<file path="src/rtl/muldiv_pkg.sv">
// muldiv_pkg: shared encodings for the iterative multiply/divide sequencer.
// Operation codes, FSM states and iteration count.
package muldiv_pkg;

  localparam logic [1:0] OP_MULTU = 2'b00;
  localparam logic [1:0] OP_MULT  = 2'b01;
  localparam logic [1:0] OP_DIVU  = 2'b10;
  localparam logic [1:0] OP_DIV   = 2'b11;

  localparam int MULDIV_ITERS = 32;

  typedef enum logic [2:0] {
    S_IDLE   = 3'd0,
    S_PREP_A = 3'd1,
    S_PREP_B = 3'd2,
    S_ITER   = 3'd3,
    S_FIX_LO = 3'd4,
    S_FIX_HI = 3'd5,
    S_DONE   = 3'd6
  } state_t;

endpackage

</file>
<file path="src/rtl/muldiv_seq_if.sv">
// muldiv_seq_if: request/response bundle between EX stage and muldiv_seq.
// master = pipeline side, slave = sequencer side.
interface muldiv_seq_if #(
  parameter int WIDTH = 32
);
  logic             start_i;
  logic [1:0]       op_i;
  logic [WIDTH-1:0] a_i;
  logic [WIDTH-1:0] b_i;
  logic             flush_i;
  logic             busy_o;
  logic             valid_o;
  logic [WIDTH-1:0] hi_o;
  logic [WIDTH-1:0] lo_o;

  modport master (
    output start_i, op_i, a_i, b_i, flush_i,
    input  busy_o, valid_o, hi_o, lo_o
  );

  modport slave (
    input  start_i, op_i, a_i, b_i, flush_i,
    output busy_o, valid_o, hi_o, lo_o
  );
endinterface

</file>
<file path="src/rtl/muldiv_seq_adder.sv">
// adder: plain WIDTH-bit two-operand adder shared by the sequencer.
// Carry-out is reconstructed by the caller from operand and sum MSBs.
module adder #(
  parameter int WIDTH = 32
) (
  input  logic [WIDTH-1:0] a,
  input  logic [WIDTH-1:0] b,
  output logic [WIDTH-1:0] s
);
  assign s = a + b;
endmodule

</file>
<file path="src/rtl/muldiv_seq.sv">
// muldiv_seq: 36-cycle MULT/MULTU/DIV/DIVU sequencer on one shared adder.
// MULDIV_DIV0_FAST_EN: finish a zero-divisor divide straight from PREP_A.
import muldiv_pkg::*;

module muldiv_seq #(
  parameter int WIDTH = 32
) (
  input logic         clk,
  input logic         rst_n,
  muldiv_seq_if.slave bus
);

  state_t           state;
  logic [1:0]       op;
  logic [WIDTH-1:0] ra, rb, hi, lo, mb;
  logic [WIDTH-1:0] hi_q, lo_q;
  logic [4:0]       cnt;
  logic             fix_c, div0;
  logic             busy_q, valid_q;

  logic [WIDTH-1:0] add_a, add_b, sum;
  logic             cout, negb, accept;
  logic             is_div, sgn, neg_a, neg_q, neg_r;

  assign is_div = op[1];
  assign sgn    = op[0];
  assign neg_a  = sgn & ra[WIDTH-1];
  assign neg_q  = sgn & (ra[WIDTH-1] ^ rb[WIDTH-1]);
  assign neg_r  = sgn & ra[WIDTH-1];

  adder #(.WIDTH(WIDTH)) u_add (
    .a (add_a),
    .b (add_b),
    .s (sum)
  );

  assign cout = (add_a[WIDTH-1] & add_b[WIDTH-1])
              | ((add_a[WIDTH-1] ^ add_b[WIDTH-1])
                 & ~sum[WIDTH-1]);
  assign accept = hi[WIDTH-1] | cout;

  // Negation is ~x + 1 with the 1 fed through operand b.
  always_comb begin
    add_a = '0;
    add_b = '0;
    negb  = 1'b0;
    unique case (state)
      S_PREP_A: begin
        add_a = neg_a ? ~ra : ra;
        add_b = {{(WIDTH-1){1'b0}}, neg_a};
      end
      S_PREP_B: begin
        negb  = is_div ? ~(sgn & rb[WIDTH-1])
                       : (sgn & rb[WIDTH-1]);
        add_a = negb ? ~rb : rb;
        add_b = {{(WIDTH-1){1'b0}}, negb};
      end
      S_ITER: begin
        if (is_div) begin
          add_a = {hi[WIDTH-2:0], lo[WIDTH-1]};
          add_b = mb;
        end else begin
          add_a = hi;
          add_b = lo[0] ? mb : '0;
        end
      end
      S_FIX_LO: begin
        add_a = neg_q ? ~lo : lo;
        add_b = {{(WIDTH-1){1'b0}}, neg_q};
      end
      S_FIX_HI: begin
        if (is_div) begin
          add_a = neg_r ? ~hi : hi;
          add_b = {{(WIDTH-1){1'b0}}, neg_r};
        end else begin
          add_a = neg_q ? ~hi : hi;
          add_b = {{(WIDTH-1){1'b0}}, neg_q & fix_c};
        end
      end
      default: ;
    endcase
  end

  always_ff @(posedge clk or negedge rst_n) begin
    if (!rst_n) begin
      state   <= S_IDLE;
      op      <= '0;
      ra      <= '0;
      rb      <= '0;
      hi      <= '0;
      lo      <= '0;
      mb      <= '0;
      cnt     <= '0;
      fix_c   <= 1'b0;
      div0    <= 1'b0;
      busy_q  <= 1'b0;
      valid_q <= 1'b0;
      hi_q    <= '0;
      lo_q    <= '0;
    end else if (bus.flush_i && busy_q) begin
      state  <= S_IDLE;
      busy_q <= 1'b0;
    end else begin
      valid_q <= 1'b0;
      unique case (state)
        S_IDLE: begin
          if (bus.start_i && !bus.flush_i) begin
            state  <= S_PREP_A;
            op     <= bus.op_i;
            ra     <= bus.a_i;
            rb     <= bus.b_i;
            div0   <= bus.op_i[1] && (bus.b_i == '0);
            busy_q <= 1'b1;
          end
        end
        S_PREP_A: begin
`ifdef MULDIV_DIV0_FAST_EN
          if (div0) begin
            state   <= S_DONE;
            busy_q  <= 1'b0;
            valid_q <= 1'b1;
            hi_q    <= ra;
            lo_q    <= '1;
          end else
`endif
          begin
            lo    <= sum;
            hi    <= '0;
            state <= S_PREP_B;
          end
        end
        S_PREP_B: begin
          mb    <= sum;
          cnt   <= '0;
          state <= S_ITER;
        end
        S_ITER: begin
          cnt <= cnt + 5'd1;
          if (is_div) begin
            hi <= accept ? sum
                         : {hi[WIDTH-2:0], lo[WIDTH-1]};
            lo <= {lo[WIDTH-2:0], accept};
          end else begin
            hi <= {cout, sum[WIDTH-1:1]};
            lo <= {sum[0], lo[WIDTH-1:1]};
          end
          if (cnt == 5'(MULDIV_ITERS - 1))
            state <= S_FIX_LO;
        end
        S_FIX_LO: begin
          lo    <= sum;
          fix_c <= (lo == '0);
          state <= S_FIX_HI;
        end
        S_FIX_HI: begin
          state   <= S_DONE;
          busy_q  <= 1'b0;
          valid_q <= 1'b1;
          hi_q    <= div0 ? ra : sum;
          lo_q    <= div0 ? '1 : lo;
        end
        S_DONE:  state <= S_IDLE;
        default: state <= S_IDLE;
      endcase
    end
  end

  assign bus.busy_o  = busy_q;
  assign bus.valid_o = valid_q;
  assign bus.hi_o    = hi_q;
  assign bus.lo_o    = lo_q;

endmodule

</file>
<file path="src/flat_wrapper.sv">
// flat-port wrapper written by rule: the top's interface ports become plain ports
module muldiv_seq_flat 
#(
  parameter int WIDTH = 32
)
  (clk, rst_n, bus_start_i, bus_op_i, bus_a_i, bus_b_i, bus_flush_i, bus_busy_o, bus_valid_o, bus_hi_o, bus_lo_o);
  muldiv_seq_if #(.WIDTH(WIDTH)) bus_i ();
  input logic clk;
  input logic rst_n;
  input wire logic [$bits(bus_i.start_i)-1:0] bus_start_i;
  input wire logic [$bits(bus_i.op_i)-1:0] bus_op_i;
  input wire logic [$bits(bus_i.a_i)-1:0] bus_a_i;
  input wire logic [$bits(bus_i.b_i)-1:0] bus_b_i;
  input wire logic [$bits(bus_i.flush_i)-1:0] bus_flush_i;
  output wire logic [$bits(bus_i.busy_o)-1:0] bus_busy_o;
  output wire logic [$bits(bus_i.valid_o)-1:0] bus_valid_o;
  output wire logic [$bits(bus_i.hi_o)-1:0] bus_hi_o;
  output wire logic [$bits(bus_i.lo_o)-1:0] bus_lo_o;
  assign bus_i.start_i = bus_start_i;
  assign bus_i.op_i = bus_op_i;
  assign bus_i.a_i = bus_a_i;
  assign bus_i.b_i = bus_b_i;
  assign bus_i.flush_i = bus_flush_i;
  assign bus_busy_o = bus_i.busy_o;
  assign bus_valid_o = bus_i.valid_o;
  assign bus_hi_o = bus_i.hi_o;
  assign bus_lo_o = bus_i.lo_o;
  muldiv_seq #(.WIDTH(WIDTH)) u_core (.clk(clk), .rst_n(rst_n), .bus(bus_i));
endmodule
</file>
<file path="config.mk">
export PLATFORM = asap7
export DESIGN_NAME = muldiv_seq_flat
export DESIGN_NICKNAME = d
export VERILOG_FILES = /design/src/rtl/muldiv_pkg.sv /design/src/rtl/muldiv_seq_if.sv /design/src/rtl/muldiv_seq_adder.sv /design/src/rtl/muldiv_seq.sv /design/src/flat_wrapper.sv
export SDC_FILE = /design/constraint.sdc
export NUM_CORES = 1
export LEC_CHECK = 0
export ABC_CLOCK_PERIOD_IN_PS = 1260
export BUFFER_PORTS_ARGS = -buffer_cell BUFx2_ASAP7_75t_R
export CAP_MARGIN = 20
export CORE_MARGIN = 1
export CORE_UTILIZATION = 30
export CORNER = BC
export DETAILED_ROUTE_END_ITERATION = 7
export GPL_TIMING_DRIVEN = 0
export SETUP_SLACK_MARGIN = 15.0
export SLEW_MARGIN = 20
export SYNTH_ARGS = -nofsm -noshare
export SYNTH_HDL_FRONTEND = slang
export SYNTH_SLANG_ARGS = --single-unit
</file>
<file path="constraint.sdc">
# times in ps, capacitances in fF
create_clock -name clk -period 1260 [get_ports clk]
set_input_delay 63 -clock clk [delete_from_list [all_inputs] [get_ports clk]]
set_output_delay 63 -clock clk [all_outputs]
set_load 1 [all_outputs]
</file>
Word-level counts from Yosys, hierarchy flattened
Index checks and enable logic that the tools add are counted.
{"block": "word_totals", "regBits": 238, "in_bits": 70, "out_inout_bits": 66, "wordCells": 91}
{"block": "classes", "n_addsub": 2, "n_eq_ne": 8, "mux": 29, "bitwise_logic": 17, "n_reduce_logical": 21}
{"operator": "$mux 32", "n": 14}
{"operator": "$pmux 32 s5", "n": 2}
{"operator": "$not 32->32", "n": 4}
{"operator": "$pmux 32 s2", "n": 2}
{"operator": "$logic_not 32->1", "n": 2}
{"operator": "$add 32x32->32", "n": 1}
{"operator": "$pmux 3 s6", "n": 1}
{"operator": "$reduce_and 2->1", "n": 8}
{"operator": "$pmux 5 s2", "n": 1}
{"operator": "$mux 3", "n": 3}
{"operator": "$and 1x1->1", "n": 6}
{"operator": "$eq 3x2->1 const B", "n": 2}
{"operator": "$eq 3x3->1 const B", "n": 2}
{"operator": "$ne 3x1->1 const B", "n": 2}
{"operator": "$reduce_bool 2->1", "n": 3}
{"operator": "$add 5x1->5 const B", "n": 1}
{"operator": "$eq 5x5->1 const B", "n": 1}
{"operator": "$mux 1", "n": 5}
{"operator": "$eq 3x1->1 const B", "n": 1}
{"operator": "$logic_and 1x1->1", "n": 3}
{"operator": "$logic_not 3->1", "n": 1}
{"operator": "$not 1->1", "n": 3}
{"operator": "$reduce_and 3->1", "n": 1}
{"operator": "$reduce_bool 3->1", "n": 1}
{"operator": "5 further kinds", "n": 7}

Depth between registers and ports, before layout
Gate-level depths: netlist (run 1).
{"block": "depth", "depth_word": 13, "ltp_mapped": 22, "ltp_nobuf": 18}

Modules after synthesis
A second synthesis (run 1) with hierarchy kept.
{"block": "hier_totals", "hier_cells": 1875, "hier_area_um2": 254.392}
{"mod": "muldiv_seq", "n_inst": 1, "cells_per_inst": 1602, "area_per_inst_um2": 222.141, "seq_area_each_um2": 90.221}
{"mod": "adder", "n_inst": 1, "cells_per_inst": 273, "area_per_inst_um2": 32.251, "seq_area_each_um2": 0.000}

Worst setup path after synthesis (run 1)
Ideal clock, no wire load.
{"block": "synth_timing", "path_type": "reg2reg", "from": "reg u_core.op[0]", "to": "reg u_core.hi[2]", "setup_ps": 15.8, "arrival_time_ps": 516.6, "required_time_ps": 1244.2, "setup_slack_ps": 727.6, "stages_incl_launch_ff": 22, "path_buffers": 3, "period_less_slack_ps": 532.4, "path_cell_list": "DFFASRHQNx1 > BUFx6f > NOR2x2 > OA21x2 > BUFx3 > OR4x1 > OA211x2 > NAND2x1 > XOR2x2 > OR4x1 > OR5x1 > OA222x2 > AOI21x1 > OR2x2 > AO221x1 > FAx1 > NAND2x1 > BUFx2 > NAND2x1 > OA211x2 > AO21x1 > OAI22x1"}
{"block": "synth_via", "elab_chain_len": 13, "word_cells_on_any_way": 25, "cone_classes": "add/sub: 1; mux: 13; bitwise: 11"}
{"element": "from (decl)", "line_no": "muldiv_seq.sv:14", "rtl": "logic [1:0] op;"}
{"element": "from (signal assigned)", "line_no": "muldiv_seq.sv:109", "rtl": "op <= bus.op_i;"}
{"element": "$and 1x1->1", "line_no": "muldiv_seq.sv:53, muldiv_seq.sv:54"}
{"element": "$not 1->1", "line_no": "muldiv_seq.sv:53", "rtl": "negb = is_div ? ~(sgn & rb[WIDTH-1])"}
{"element": "$mux 1", "line_no": "muldiv_seq.sv:53"}
{"element": "$mux 32", "line_no": "muldiv_seq.sv:55", "rtl": "add_a = negb ? ~rb : rb;"}
{"element": "$pmux 32 s5", "line_no": "muldiv_seq.sv:47", "rtl": "unique case (state)"}
{"element": "$add 32x32->32", "line_no": "muldiv_seq_adder.sv:10", "rtl": "assign s = a + b;"}
{"element": "$not 1->1", "line_no": "muldiv_seq.sv:39", "rtl": "& ~sum[WIDTH-1]);"}
{"element": "$and 1x1->1", "line_no": "muldiv_seq.sv:39"}
{"element": "$or 1x1->1", "line_no": "muldiv_seq.sv:38", "rtl": "| ((add_a[WIDTH-1] ^ add_b[WIDTH-1])"}
{"element": "$or 1x1->1", "line_no": "muldiv_seq.sv:40", "rtl": "assign accept = hi[WIDTH-1] | cout;"}
{"element": "$mux 32", "line_no": "muldiv_seq.sv:140", "rtl": "hi <= accept ? sum"}
{"element": "$mux 32 (*)", "line_no": "muldiv_seq.sv:139", "rtl": "if (is_div) begin"}
{"element": "$pmux 32 s2 (*)", "line_no": "muldiv_seq.sv:105", "rtl": "unique case (state)"}
{"element": "to (signal assigned)", "line_no": "muldiv_seq.sv:140"}
{"element": "to (signal assigned)", "line_no": "muldiv_seq.sv:144", "rtl": "hi <= {cout, sum[WIDTH-1:1]};"}
{"element": "to (decl)", "line_no": "muldiv_seq.sv:15", "rtl": "logic [WIDTH-1:0] ra, rb, hi, lo, mb;"}
Every way passes the cells marked *; elsewhere a longest branch is shown, timed or not.
A chain may end at the register's enable or synchronous reset.

Worst setup path in the final report (run 1)
{"block": "layout_timing", "from": "reg u_core.ra[31]", "to": "reg u_core.hi[6]"}
{"block": "layout_via", "elab_chain_len": 13, "word_cells_on_any_way": 23, "cone_classes": "add/sub: 1; mux: 11; bitwise: 11"}
{"element": "from (decl)", "line_no": "muldiv_seq.sv:15"}
{"element": "from (signal assigned)", "line_no": "muldiv_seq.sv:110", "rtl": "ra <= bus.a_i;"}
{"element": "$xor 1x1->1", "line_no": "muldiv_seq.sv:28", "rtl": "assign neg_q = sgn & (ra[WIDTH-1] ^ rb[WIDTH-1]);"}
{"element": "$and 1x1->1", "line_no": "muldiv_seq.sv:28"}
{"element": "$mux 32 or $and 1x1->1 (tied branches)", "line_no": "muldiv_seq.sv:76, muldiv_seq.sv:77"}
{"element": "$mux 32 or $mux 1 (tied branches)", "line_no": "muldiv_seq.sv:72", "rtl": "if (is_div) begin"}
{"element": "$pmux 32 s5", "line_no": "muldiv_seq.sv:47"}
{"element": "$add 32x32->32", "line_no": "muldiv_seq_adder.sv:10"}
{"element": "$not 1->1", "line_no": "muldiv_seq.sv:39"}
{"element": "$and 1x1->1", "line_no": "muldiv_seq.sv:39"}
{"element": "$or 1x1->1", "line_no": "muldiv_seq.sv:38"}
{"element": "$or 1x1->1", "line_no": "muldiv_seq.sv:40"}
{"element": "$mux 32", "line_no": "muldiv_seq.sv:140"}
{"element": "$mux 32 (*)", "line_no": "muldiv_seq.sv:139"}
{"element": "$pmux 32 s2 (*)", "line_no": "muldiv_seq.sv:105"}
Marked as above.

==> out/qor.yml, run 1 <==
finalCriticalPeriod_ps: 613
drc: 0
core_area_um2: 884
crit_path_max_fanout: 10
crit_path_cell_trace: "XNOR2x2, NOR2x2, BUFx3, XNOR2x2, AOI221x1, NAND2x1, XNOR2x2, OR5x1, OA31x2, OA222x2, AOI21x1, OR2x2, AO221x1, FAx1, NAND2x1, BUFx2, NAND2x1, OA211x2, AO21x1, OAI22x1"
cts_setup_buffers: 0
syn_to_final_growth_pct: 13.1
htreeDepth: 1
slowest_delay_ps: 59
die_h_um: 31.8
slew_headroom_pct: 34.9
yosys_warnings: 1
leakagePower_nw: 174
skew_ps: 8.42
worstMarginPinSlew_ps: 208
top_layer: "M7"
fin_crit_sh_pct: 48.6
power_density_nw_per_um2: 9140
die_area_um2: 1010
ant_nets: 0
max_cap_violations: 0
rows: 110
dp.cells: 2642
worst-path-buf-inv: 2
synth_most_common_cell: "DFFASRHQNx1"
syn_inst: 1991
hp-class: "in2reg"
drt_iter0_drc: 728
ys_seq_area_share_pct: 33.8
place_worst_setup_slack_ps: 661
via_per_inst: 8.37
grt.overflow.total: 0
required_ps: 1311
antenna_cells: 0
async_flop_share_pct: 100
clkLatencyLatePin_ps: 69
fmax_mhz: 1630
utilization_pct: 34.2
setup_viol_count_final: 0
endpoint_kind: "flip-flop"
via_count: 22329
dp.final_hpwl_um: 7190
synth_cell_types: 56
chipWidth_um: 31.8
avgSynthCellArea_um2: 0.134
clock-sinks: 238
avgRoutedWirePerCell_um: 3.34
critPathArrivalTime_ps: 664
cts_buffer_depth: 3
gr-usage-all-layers_pct: 10.3
final_cells: 2668
ios: 136
drive_above_1_share_pct: 33.4
drv_slew: 0
drt_first_pass_iters: 4
cts_resized: 0
ys_top_cells_by_area: "DFFASRHQNx1 34%, XNOR2x2 7.7%, AO21x1 7.6%"
ys_top_cells_by_count: "238 x DFFASRHQNx1, 232 x AO21x1, 163 x INVx1, 140 x NAND2x1, 128 x XNOR2x2"
dr_wl_m4_um: 1020
cts.clk_slew.worst_paths_ps: 14
postCtsHoldBufs: 1
gp_congestion: 0.682
grt_pass1_wl_um: 12500
rsz0062_at_grt: "no"
nFillCells: 4205
synthFlopType: "DFFASRHQNx1"
routed-wl-m3_um: 4280
cts_made_buffers: 15
placement.io_buffers: 135
seqCellArea_um2: 90.2
grt_max_degree: 71
crit_type: "reg2reg"
crit_family: "compound AO/OA/AOI/OAI gates"
slowest_stage: "DFFASRHQNx1"
hold_viol_final: 0
cts_root_buf: "BUFx8"
synth_top_area_cell: "DFFASRHQNx1"
drt-m2-wl_um: 3100
ir_worst_vdd_mv: 1.99
initial_core_util_pct: 30.2
drt-total-wl_um: 8920
nets: 2456
fin_ws_ps: 647
multiInputGateArea_um2: 157
grt_pass1_vias: 19017
syn_area_um2: 267
status: "completed"
worst_hold_slack_ps: 5.80
fin_setup_tns_ps: 0
tritoncts: "built"
start_kind: "flip-flop"
synth-seq-cells: 238
synth_top_cell_area_share_pct: 33.8
power by group:
part	switching (W)	total [W]	internal, W	leakage, nW
clock network	0.000112	0.000222	0.000110	5.31
registers	0.000150	0.000622	0.000472	27.4
logic	0.00104	0.00191	0.000871	142
cell families after synthesis:
logic type | share of synthesized area (%)
other | 0.0164
DFF | 33.8
AOI/OAI and AO/OA | 27.1
and+or+nand+nor | 20.7
xor gates and xnor gates | 9.91
adders and majority gates | 1.14
buffers and inverters | 7.29
registers in the layout (all words and copies together), names as in the netlist:
name / flops
u_core.rb: 32
u_core.bus.busy_o: 1
u_core.ra: 32
u_core.div0: 1
u_core.cnt: 5
u_core.state: 3
u_core.bus.lo_o: 32
u_core.op: 2
u_core.bus.hi_o: 32
u_core.lo: 32
u_core.hi: 32
u_core.bus.valid_o: 1
u_core.fix_c: 1
u_core.mb: 32
path summary, 6_finish.rpt:
kind                                                       from                         endpoint  slack (ps)  cells after the start
worst max-delay path                  u_core.ra[31]$_DFFE_PN0P_         u_core.hi[6]$_DFFE_PN0P_         647                     20
max in group asynchronous                                 rst_n        u_core.ra[15]$_DFFE_PN0P_        1061                      5
min in group asynchronous                                 rst_n   u_core.bus.lo_o[6]$_DFFE_PN0P_          11                      2
worst min-delay path                                 bus_a_i[4]         u_core.ra[4]$_DFFE_PN0P_           6                      2
worst min register to register  u_core.bus.lo_o[13]$_DFFE_PN0P_  u_core.bus.lo_o[13]$_DFFE_PN0P_          39                      1
worst max register to register        u_core.ra[31]$_DFFE_PN0P_         u_core.hi[6]$_DFFE_PN0P_         647                     20
metrics by stage:
step                total power [W]  instance area (µm²)
detailed placement          0.00251                  296
finish                      0.00276                  302
floorplan                   0.00212                  277
global route                0.00282                  302
global placement            0.00250                  295
CTS                         0.00273                  302
area by class of cell:
cell class	count	share of cell area (%)
flip-flops and latches	238	29.9
repair buffers	139	3.63
well taps	276	2.67
clock inverters	7	0.299
tie cells	238	3.45
multi-input cells	1435	52.0
plain buffers	149	3.98
clock buffers	18	1.59
inverters	168	2.47
cells in the final DEF (no fill, tap or decap), types with 25 or more instances in the layout:
master	netlist	routed
BUFx2	123	259
DFFASRHQNx1	238	238
TIEHIx1	1	238
AO21x1	232	232
INVx1	163	163
NAND2x1	140	140
XNOR2x2	128	128
NOR2x1	111	111
OR3x1	94	94
OA211x2	90	90
OA21x2	85	85
AOI21x1	84	84
AND2x2	76	76
AND3x1	71	71
AO32x1	41	41
OR2x2	30	30
AO221x1	28	28
OR4x1	26	26
AND4x1	25	25
per-layer routing:
| layer | track usage, % | vias to the layer above |
|---|---|---|
| M5 | 3.48 | 4 |
| M6 | 0.0123 | 4 |
| M7 | 0.110 | - |
| M4 | 2.53 | 287 |
| M2 | 23.2 | 12561 |
| M3 | 20.9 | 1982 |
| M1 | - | 7491 |
No activity file was read; power rests on OpenSTA's default activity.
==> inputs of run 2 (changes only) <==
--- a/config.mk
+++ b/config.mk
@@ -5,7 +5,8 @@
 export SDC_FILE = /design/constraint.sdc
 export NUM_CORES = 1
 export LEC_CHECK = 0
-export ABC_CLOCK_PERIOD_IN_PS = 1260
+export ABC_AREA = 1
+export ABC_CLOCK_PERIOD_IN_PS = 590
 export BUFFER_PORTS_ARGS = -buffer_cell BUFx2_ASAP7_75t_R
 export CAP_MARGIN = 20
 export CORE_MARGIN = 1
==> constraint.sdc (replaced) <==
# times in ps, capacitances in fF
create_clock -name clk -period 590 [get_ports clk]
set_input_delay 29.5 -clock clk [delete_from_list [all_inputs] [get_ports clk]]
set_output_delay 29.5 -clock clk [all_outputs]
set_load 1 [all_outputs]
==> run 2 against run 1 <==
Largest cell class unchanged. Synthesized cell count is 24% higher. Combinational power increased by 99%. Sequential share of layout area down 3.8 points. Worst hold slack worse by 1.7 ps. Register-to-register slack got worse by 630 ps. Die area up 11%. Highest routed layer is now M6. Maximum frequency rose by 7.6%.
==> out/qor.yml, run 2 <==
grt.overflow.total: 0  # unchanged
combPwrFrac_pct: 69.6  # was 69.4%
setup_viol_count_final: 0  # unchanged
die_area_um2: 1120  # was 1010 µm²
slew_headroom_pct: 9.46  # was 34.9%
worst-path-buf-inv: 8  # was 2
start_kind: "flip-flop"  # unchanged
drv_slew: 0  # unchanged
routed-wl-m3_um: 4580  # was 4280 µm
avgSynthCellArea_um2: 0.121  # was 0.134 µm²
die_h_um: 33.5  # was 31.8 µm
cts_root_buf: "BUFx8"  # unchanged
drt_first_pass_iters: 5  # was 4
crit_type: "reg2reg"  # unchanged
initial_core_util_pct: 30.2  # about the same
via_count: 24477  # was 22329
slowest_delay_ps: 59  # about the same
swShare_pct: 51.3  # was 47.3%
slowest_stage: "DFFASRHQNx1"  # unchanged
grt_max_degree: 89  # was 71
critPathArrivalTime_ps: 620  # was 664 ps
syn_inst: 2461  # was 1991
rows: 116  # was 110
internal_power_w: 0.00266  # was 0.00145 W
worstMarginPinSlew_ps: 290  # was 208 ps
power_w: 0.00546  # was 0.00276 W
antenna_cells: 0  # unchanged
tritoncts: "built"  # unchanged
async_flop_share_pct: 100  # unchanged
drt-m2-wl_um: 3550  # was 3100 µm
rsz0062_at_grt: "no"  # unchanged
hp-class: "in2reg"  # unchanged
clkLatencyLatePin_ps: 72  # was 69 ps
finalCriticalPeriod_ps: 569  # was 613 ps
placement.io_buffers: 135  # unchanged
cts.clk_slew.worst_paths_ps: 17  # was 14 ps
cts_buffer_depth: 3  # unchanged
crit_path_max_fanout: 10  # unchanged
gr-usage-all-layers_pct: 9.89  # was 10.3%
syn_to_final_growth_pct: 16.6  # was 13.1%
yosys_warnings: 1  # unchanged
seq_power_share_pct: 21.3  # was 22.5%
drc: 0  # unchanged
cp_common_cell: "NOR2x1"
drt_iter0_drc: 490  # was 728
place_worst_setup_slack_ps: 25.1  # was 661 ps
drive_above_1_share_pct: 26.0  # was 33.4%
synth_most_common_cell: "INVx1"  # was DFFASRHQNx1
dr_wl_m4_um: 1060  # was 1020 µm
synth_top_area_cell: "DFFASRHQNx1"  # unchanged
synth_top_cell_area_share_pct: 30.4  # was 33.8%
fmax_mhz: 1760  # was 1630 MHz
cts_made_buffers: 15  # unchanged
nFillCells: 4925  # was 4205
grt_pass1_vias: 21226  # was 19017
hold_viol_final: 0  # unchanged
ant_nets: 0  # unchanged
ys_top_cells_by_area: "DFFASRHQNx1 30%, AO21x1 9.1%, NAND2x1 8.7%"  # was DFFASRHQNx1 34%, XNOR2x2 7.7%, AO21x1 7.6%
ys_seq_area_share_pct: 30.4  # was 33.8%
fin_crit_sh_pct: 96.5  # was 48.6%
nets: 3105  # was 2456
ir_worst_vdd_mv: 3.69  # was 1.99 mV
crit_family: "simple AND/OR/NAND/NOR gates"  # was compound AO/OA/AOI/OAI gates
chipWidth_um: 33.5  # was 31.8 µm
fin_ws_ps: 20.6  # was 647 ps
ios: 136  # unchanged
worst_hold_slack_ps: 4.11  # was 5.80 ps
max_cap_violations: 0  # unchanged
synth-seq-cells: 238  # unchanged
synthFlopType: "DFFASRHQNx1"  # unchanged
final_cells: 3332  # was 2668
dp.cells: 3127  # was 2642
clkPwrFrac_pct: 9.1  # was 8.0%
leakagePower_nw: 192  # was 174 nW
clock-sinks: 238  # unchanged
skew_ps: 9.57  # was 8.42 ps
avgRoutedWirePerCell_um: 2.82  # was 3.34 µm
drt-total-wl_um: 9400  # was 8920 µm
gp_congestion: 0.633  # was 0.682
dp.final_hpwl_um: 7520  # was 7190 µm
fin_setup_tns_ps: 0  # unchanged
ys_top_cells_by_count: "353 x INVx1, 308 x AO21x1, 296 x NAND2x1, 238 x DFFASRHQNx1, 238 x NOR2x1"  # was 238 x DFFASRHQNx1, 232 x AO21x1, 163 x INVx1, 140 x NAND2x1, 128 x XNOR2x2
endpoint_kind: "flip-flop"  # unchanged
syn_area_um2: 297  # was 267 µm²
p_switching_w: 0.00280  # was 0.00130 W
htreeDepth: 1  # unchanged
synth_cell_types: 44  # was 56
status: "completed"  # unchanged
grt_pass1_wl_um: 13400  # was 12500 µm
final_common_cell: "BUFx2"  # unchanged
crit_path_cell_trace: "INVx3, AND3x1, BUFx3, INVx3, BUFx6f, BUFx4f, NOR2x1, NOR3x1, INVx1, OAI21x1, NAND2x1, NOR2x1, NAND2x1, NOR2x1, AOI21x1, OAI21x1, AO221x1, FAx1, AND2x2, INVx1, BUFx2, AO21x1, AO21x1, OAI22x1"  # was XNOR2x2, NOR2x2, BUFx3, XNOR2x2, AOI221x1, NAND2x1, XNOR2x2, OR5x1, OA31x2, OA222x2, AOI21x1, OR2x2, AO221x1, FAx1, NAND2x1, BUFx2, NAND2x1, OA211x2, AO21x1, OAI22x1
power_density_nw_per_um2: 15800  # was 9140 nW/µm²
required_ps: 640  # was 1311 ps
final_cell_mix: "400 x BUFx2, 353 x INVx1, 308 x AO21x1, 295 x NAND2x1"  # was 259 x BUFx2, 238 x DFFASRHQNx1, 238 x TIEHIx1, 232 x AO21x1, 163 x INVx1
via_per_inst: 7.35  # was 8.37
core_area_um2: 984  # was 884 µm²
run 2: cell type report:
| class | count | area (µm²) | share of cell area (%) |
|---|---|---|---|
| inverters | 377 | 16.9 | 4.89 |
| plain buffers | 142 | 12.2 | 3.52 |
| well taps | 291 | 8.49 | 2.45 |
| tie cells | 238 | 10.4 | 3.01 |
| clock buffers | 17 | 4.84 | 1.40 |
| repair buffers | 318 | 24.3 | 7.03 |
| clock inverters | 8 | 1.06 | 0.307 |
| flip-flops and latches | 238 | 90.2 | 26.1 |
| multi-input cells | 1703 | 178 | 51.3 |
run 2: cell families after synthesis:
group | synth area share [%]
AND/OR/NAND/NOR | 27.1
AO/OA/AOI/OAI | 28.1
buffers and inverters | 9.80
flip-flops | 30.4
XOR/XNOR | 4.50
adder cells (fa/ha/maj) | 0.137
other | 0.0147
run 2: final timing paths:
path	startpoint	to	slack (ps)	depth (start not counted)
max in group asynchronous	rst_n	u_core.bus.lo_o[5]$_DFFE_PN0P_	399	7
min in group asynchronous	rst_n	u_core.mb[5]$_DFFE_PN0P_	16	5
setup reg to reg	u_core.state[1]$_DFFE_PN0P_	u_core.hi[1]$_DFFE_PN0P_	21	24
setup / recovery	u_core.state[1]$_DFFE_PN0P_	u_core.hi[1]$_DFFE_PN0P_	21	24
hold reg to reg	u_core.bus.hi_o[15]$_DFFE_PN0P_	u_core.bus.hi_o[15]$_DFFE_PN0P_	39	1
hold / removal	bus_flush_i	u_core.bus.valid_o$_DFFE_PN0N_	4	4
run 2: metrics by stage:
stage	cell area, µm²	util, %
2_1_floorplan	307	-
6_report	346	35.2
5_1_grt	346	35.2
4_1_cts	345	35.0
3_5_place_dp	327	33.2
3_3_place_gp	326	33.1
run 2: worst register-to-register path, stage delays in order, from the launching register on:
cell	delay (ps)
DFFASRHQNx1	59
INVx3	17
AND3x1	21
BUFx3	19
INVx3	19
BUFx6f	19
BUFx4f	24
NOR2x1	27
NOR3x1	26
INVx1	12
OAI21x1	14
NAND2x1	24
NOR2x1	20
NAND2x1	17
NOR2x1	17
AOI21x1	12
OAI21x1	12
AO221x1	33
FAx1	33
AND2x2	33
INVx1	15
BUFx2	27
AO21x1	22
AO21x1	18
OAI22x1	10
run 2: repair_timing:
action	4_1_cts	5_1_grt
setup endpoints to repair	0	22
hold buffers	163	0
setup buffers	0	17
resized for setup	0	3
hold endpoints to repair	160	0
run 2: per-layer routing:
metal  up-vias  GRT usage (%)  part of all wire (%)
M7           -              0                     0
M2       13907           23.9                    38
M5           2           1.48                   2.2
M3        1543           20.1                    49
M6           0              0                 0.011
M4         165           2.65                    11
M1        8860              -                     -
run 2: power groups by stage:
stage                     Sequential, W  Clock (W)  Combinational [W]
after floorplan                 0.00113          0            0.00304
after global placement          0.00118          0            0.00366
after detailed placement        0.00117          0            0.00367
after CTS                       0.00116   0.000494            0.00373
after global routing            0.00118   0.000511            0.00393
final                           0.00116   0.000494            0.00380
==> inputs of run 3 (changes only) <==
--- a/config.mk
+++ b/config.mk
@@ -6,7 +6,7 @@
 export NUM_CORES = 1
 export LEC_CHECK = 0
 export ABC_AREA = 1
-export ABC_CLOCK_PERIOD_IN_PS = 590
+export ABC_CLOCK_PERIOD_IN_PS = 540
 export BUFFER_PORTS_ARGS = -buffer_cell BUFx2_ASAP7_75t_R
 export CAP_MARGIN = 20
 export CORE_MARGIN = 1
==> constraint.sdc (replaced) <==
# times in ps, capacitances in fF
create_clock -name clk -period 540 [get_ports clk]
set_input_delay 27 -clock clk [delete_from_list [all_inputs] [get_ports clk]]
set_output_delay 27 -clock clk [all_outputs]
set_load 1 [all_outputs]
==> run 3 against run 2 <==
Sequential cell count stayed put. Non-clock buffer count is 48 higher. Routed wire length is 0.51% higher. Final cell count is 1.4% higher. Setup slack better by 2.7 ps. Combinational power is 13% higher. Critical path type unchanged. Critical endpoint unchanged.
==> out/qor.yml, run 3 (same netlist as run 2, synthesis figures left out) <==
status: "completed"  # unchanged
routed-wl-m3_um: 4570  # was 4580 µm
antenna_cells: 0  # unchanged
max_cap_violations: 0  # unchanged
ant_nets: 0  # unchanged
die_h_um: 33.5  # unchanged
via_count: 24571  # was 24477
seq_power_share_pct: 20.8  # was 21.3%
skew_ps: 9.54  # was 9.57 ps
tritoncts: "built"  # unchanged
core_area_um2: 984  # unchanged
drv_slew: 0  # unchanged
ios: 136  # unchanged
power_w: 0.00609  # was 0.00546 W
gr-usage-all-layers_pct: 9.94  # was 9.89%
clkPwrFrac_pct: 8.8  # was 9.1%
leakagePower_nw: 197  # was 192 nW
clkLatencyLatePin_ps: 72  # about the same
htreeDepth: 1  # unchanged
dr_wl_m4_um: 1120  # was 1060 µm
rsz0062_at_grt: "no"  # unchanged
nets: 3153  # was 3105
crit_path_max_fanout: 10  # unchanged
cts_root_buf: "BUFx8"  # unchanged
placement.io_buffers: 135  # unchanged
grt.overflow.total: 0  # unchanged
top_layer: "M6"  # unchanged
drive_above_1_share_pct: 27.6  # was 26.0%
die_area_um2: 1120  # unchanged
via_per_inst: 7.27  # was 7.35
final_cell_mix: "416 x BUFx2, 353 x INVx1, 308 x AO21x1, 290 x NAND2x1"  # was 400 x BUFx2, 353 x INVx1, 308 x AO21x1, 295 x NAND2x1
grt_pass1_wl_um: 13500  # was 13400 µm
drt_iter0_drc: 572  # was 490
power_density_nw_per_um2: 17300  # was 15800 nW/µm²
cts_made_buffers: 15  # unchanged
crit_type: "reg2reg"  # unchanged
fin_ws_ps: 23.3  # was 20.6 ps
clock-sinks: 238  # unchanged
worst-path-buf-inv: 4  # was 8
grt_max_degree: 86  # was 89
syn_to_final_growth_pct: 18.3  # was 16.6%
rows: 116  # unchanged
drt_first_pass_iters: 4  # was 5
crit_path_cell_trace: "BUFx6f, NOR2x2, BUFx2, XOR2x2, OAI22x1, NOR3x1, NAND2x2, XOR2x2, NOR2x1, AOI21x1, OAI21x1, AOI21x1, OAI21x1, AO221x2, FAx1, AND2x4, INVx1, BUFx3, AO21x1, AO21x1, OAI22x1"  # was INVx3, AND3x1, BUFx3, INVx3, BUFx6f, BUFx4f, NOR2x1, NOR3x1, INVx1, OAI21x1, NAND2x1, NOR2x1, NAND2x1, NOR2x1, AOI21x1, OAI21x1, AO221x1, FAx1, AND2x2, INVx1, BUFx2, AO21x1, AO21x1, OAI22x1
internal_power_w: 0.00299  # was 0.00266 W
fmax_mhz: 1940  # was 1760 MHz
grt_pass1_vias: 21438  # was 21226
critPathArrivalTime_ps: 566  # was 620 ps
cts.clk_slew.worst_paths_ps: 18  # was 17 ps
chipWidth_um: 33.5  # unchanged
final_common_cell: "BUFx2"  # unchanged
gp_congestion: 0.633  # unchanged
start_kind: "flip-flop"  # unchanged
cts_buffer_depth: 3  # unchanged
setup_viol_count_final: 0  # unchanged
initial_core_util_pct: 30.2  # unchanged
swShare_pct: 50.9  # was 51.3%
required_ps: 589  # was 640 ps
combPwrFrac_pct: 70.4  # was 69.6%
avgRoutedWirePerCell_um: 2.79  # was 2.82 µm
ir_worst_vdd_mv: 4.05  # was 3.69 mV
fin_crit_sh_pct: 95.7  # was 96.5%
slowest_stage: "DFFASRHQNx1"  # unchanged
slew_headroom_pct: 20.3  # was 9.46%
worst_hold_slack_ps: 4.64  # was 4.11 ps
endpoint_kind: "flip-flop"  # unchanged
hold_viol_final: 0  # unchanged
p_switching_w: 0.00310  # was 0.00280 W
drc: 0  # unchanged
crit_family: "compound AO/OA/AOI/OAI gates"  # was simple AND/OR/NAND/NOR gates
drt-total-wl_um: 9440  # was 9400 µm
dp.final_hpwl_um: 7520  # unchanged
drt-m2-wl_um: 3520  # was 3550 µm
finalCriticalPeriod_ps: 517  # was 569 ps
slowest_delay_ps: 54  # was 59 ps
hp-class: "in2reg"  # unchanged
worstMarginPinSlew_ps: 255  # was 290 ps
place_worst_setup_slack_ps: -24.9  # was 25.1 ps
==> run 3: final timing paths <==
| kind | startpoint | end | slack, ps | cells after the start |
|---|---|---|---|---|
| min in group asynchronous | rst_n | u_core.mb[8]$_DFFE_PN0P_ | 12 | 5 |
| worst max register to register | u_core.ra[31]$_DFFE_PN0P_ | u_core.hi[1]$_DFFE_PN0P_ | 23 | 21 |
| worst min-delay path | bus_a_i[27] | u_core.ra[27]$_DFFE_PN0P_ | 5 | 5 |
| worst min register to register | u_core.bus.hi_o[15]$_DFFE_PN0P_ | u_core.bus.hi_o[15]$_DFFE_PN0P_ | 39 | 1 |
| max in group asynchronous | rst_n | u_core.lo[7]$_DFFE_PN0P_ | 367 | 7 |
| worst max-delay path | u_core.ra[31]$_DFFE_PN0P_ | u_core.hi[1]$_DFFE_PN0P_ | 23 | 21 |
==> run 3: power by group through the flow <==
stage,combinational [W],sequential [W],clock [W]
after floorplan,0.00333,0.00124,0
after global placement,0.00400,0.00129,0
after detailed placement,0.00401,0.00128,0
after CTS,0.00414,0.00126,0.000540
after global routing,0.00443,0.00128,0.000558
final,0.00428,0.00126,0.000538
==> run 3: cell type report <==
type,count,area [µm²]
Fill cell,4949,633
Multi-Input combinational cell,1703,179
Sequential cell,238,90.2
Timing Repair Buffer,366,28.4
Inverter,377,16.9
Buffer,142,12.7
Tie cell,238,10.4
Tap cell,291,8.49
Clock buffer,17,4.84
Clock inverter,8,1.06
==> run 3: timing repair <==
item | CTS | global route
endpoints found under the hold margin | 161 | 0
setup endpoints to repair | 35 | 31
hold buffers | 183 | 0
gates cloned | 0 | 0
pin swaps | 8 | 20
setup buffers | 16 | 29
gates resized for setup | 11 | 22
==> run 3: through the flow <==
stage	cells	setup TNS (ps)	instance area, µm²	utilization, %
after floorplan	2698	0	307	-
after global placement	3124	-270	326	33.1
after detailed placement	3127	-281	327	33.2
after CTS	3351	0	348	35.4
after global routing	3380	0	352	35.7
final	3380	0	352	35.7
==> run 3: worst min-delay path, delay by kind of cell <==
kind                   cells  cell delay, ps
AO/OA/AOI/OAI              1              13
buffers and inverters      3              36
AND/OR/NAND/NOR            1              11
==> run 3: per-layer routing <==
| metal | vias to the layer above | track usage, % |
|---|---|---|
| M5 | 6 | 1.56 |
| M7 | - | 0 |
| M1 | 8956 | - |
| M2 | 13850 | 24.0 |
| M3 | 1600 | 20.1 |
| M6 | 0 | 0 |
| M4 | 159 | 2.72 |
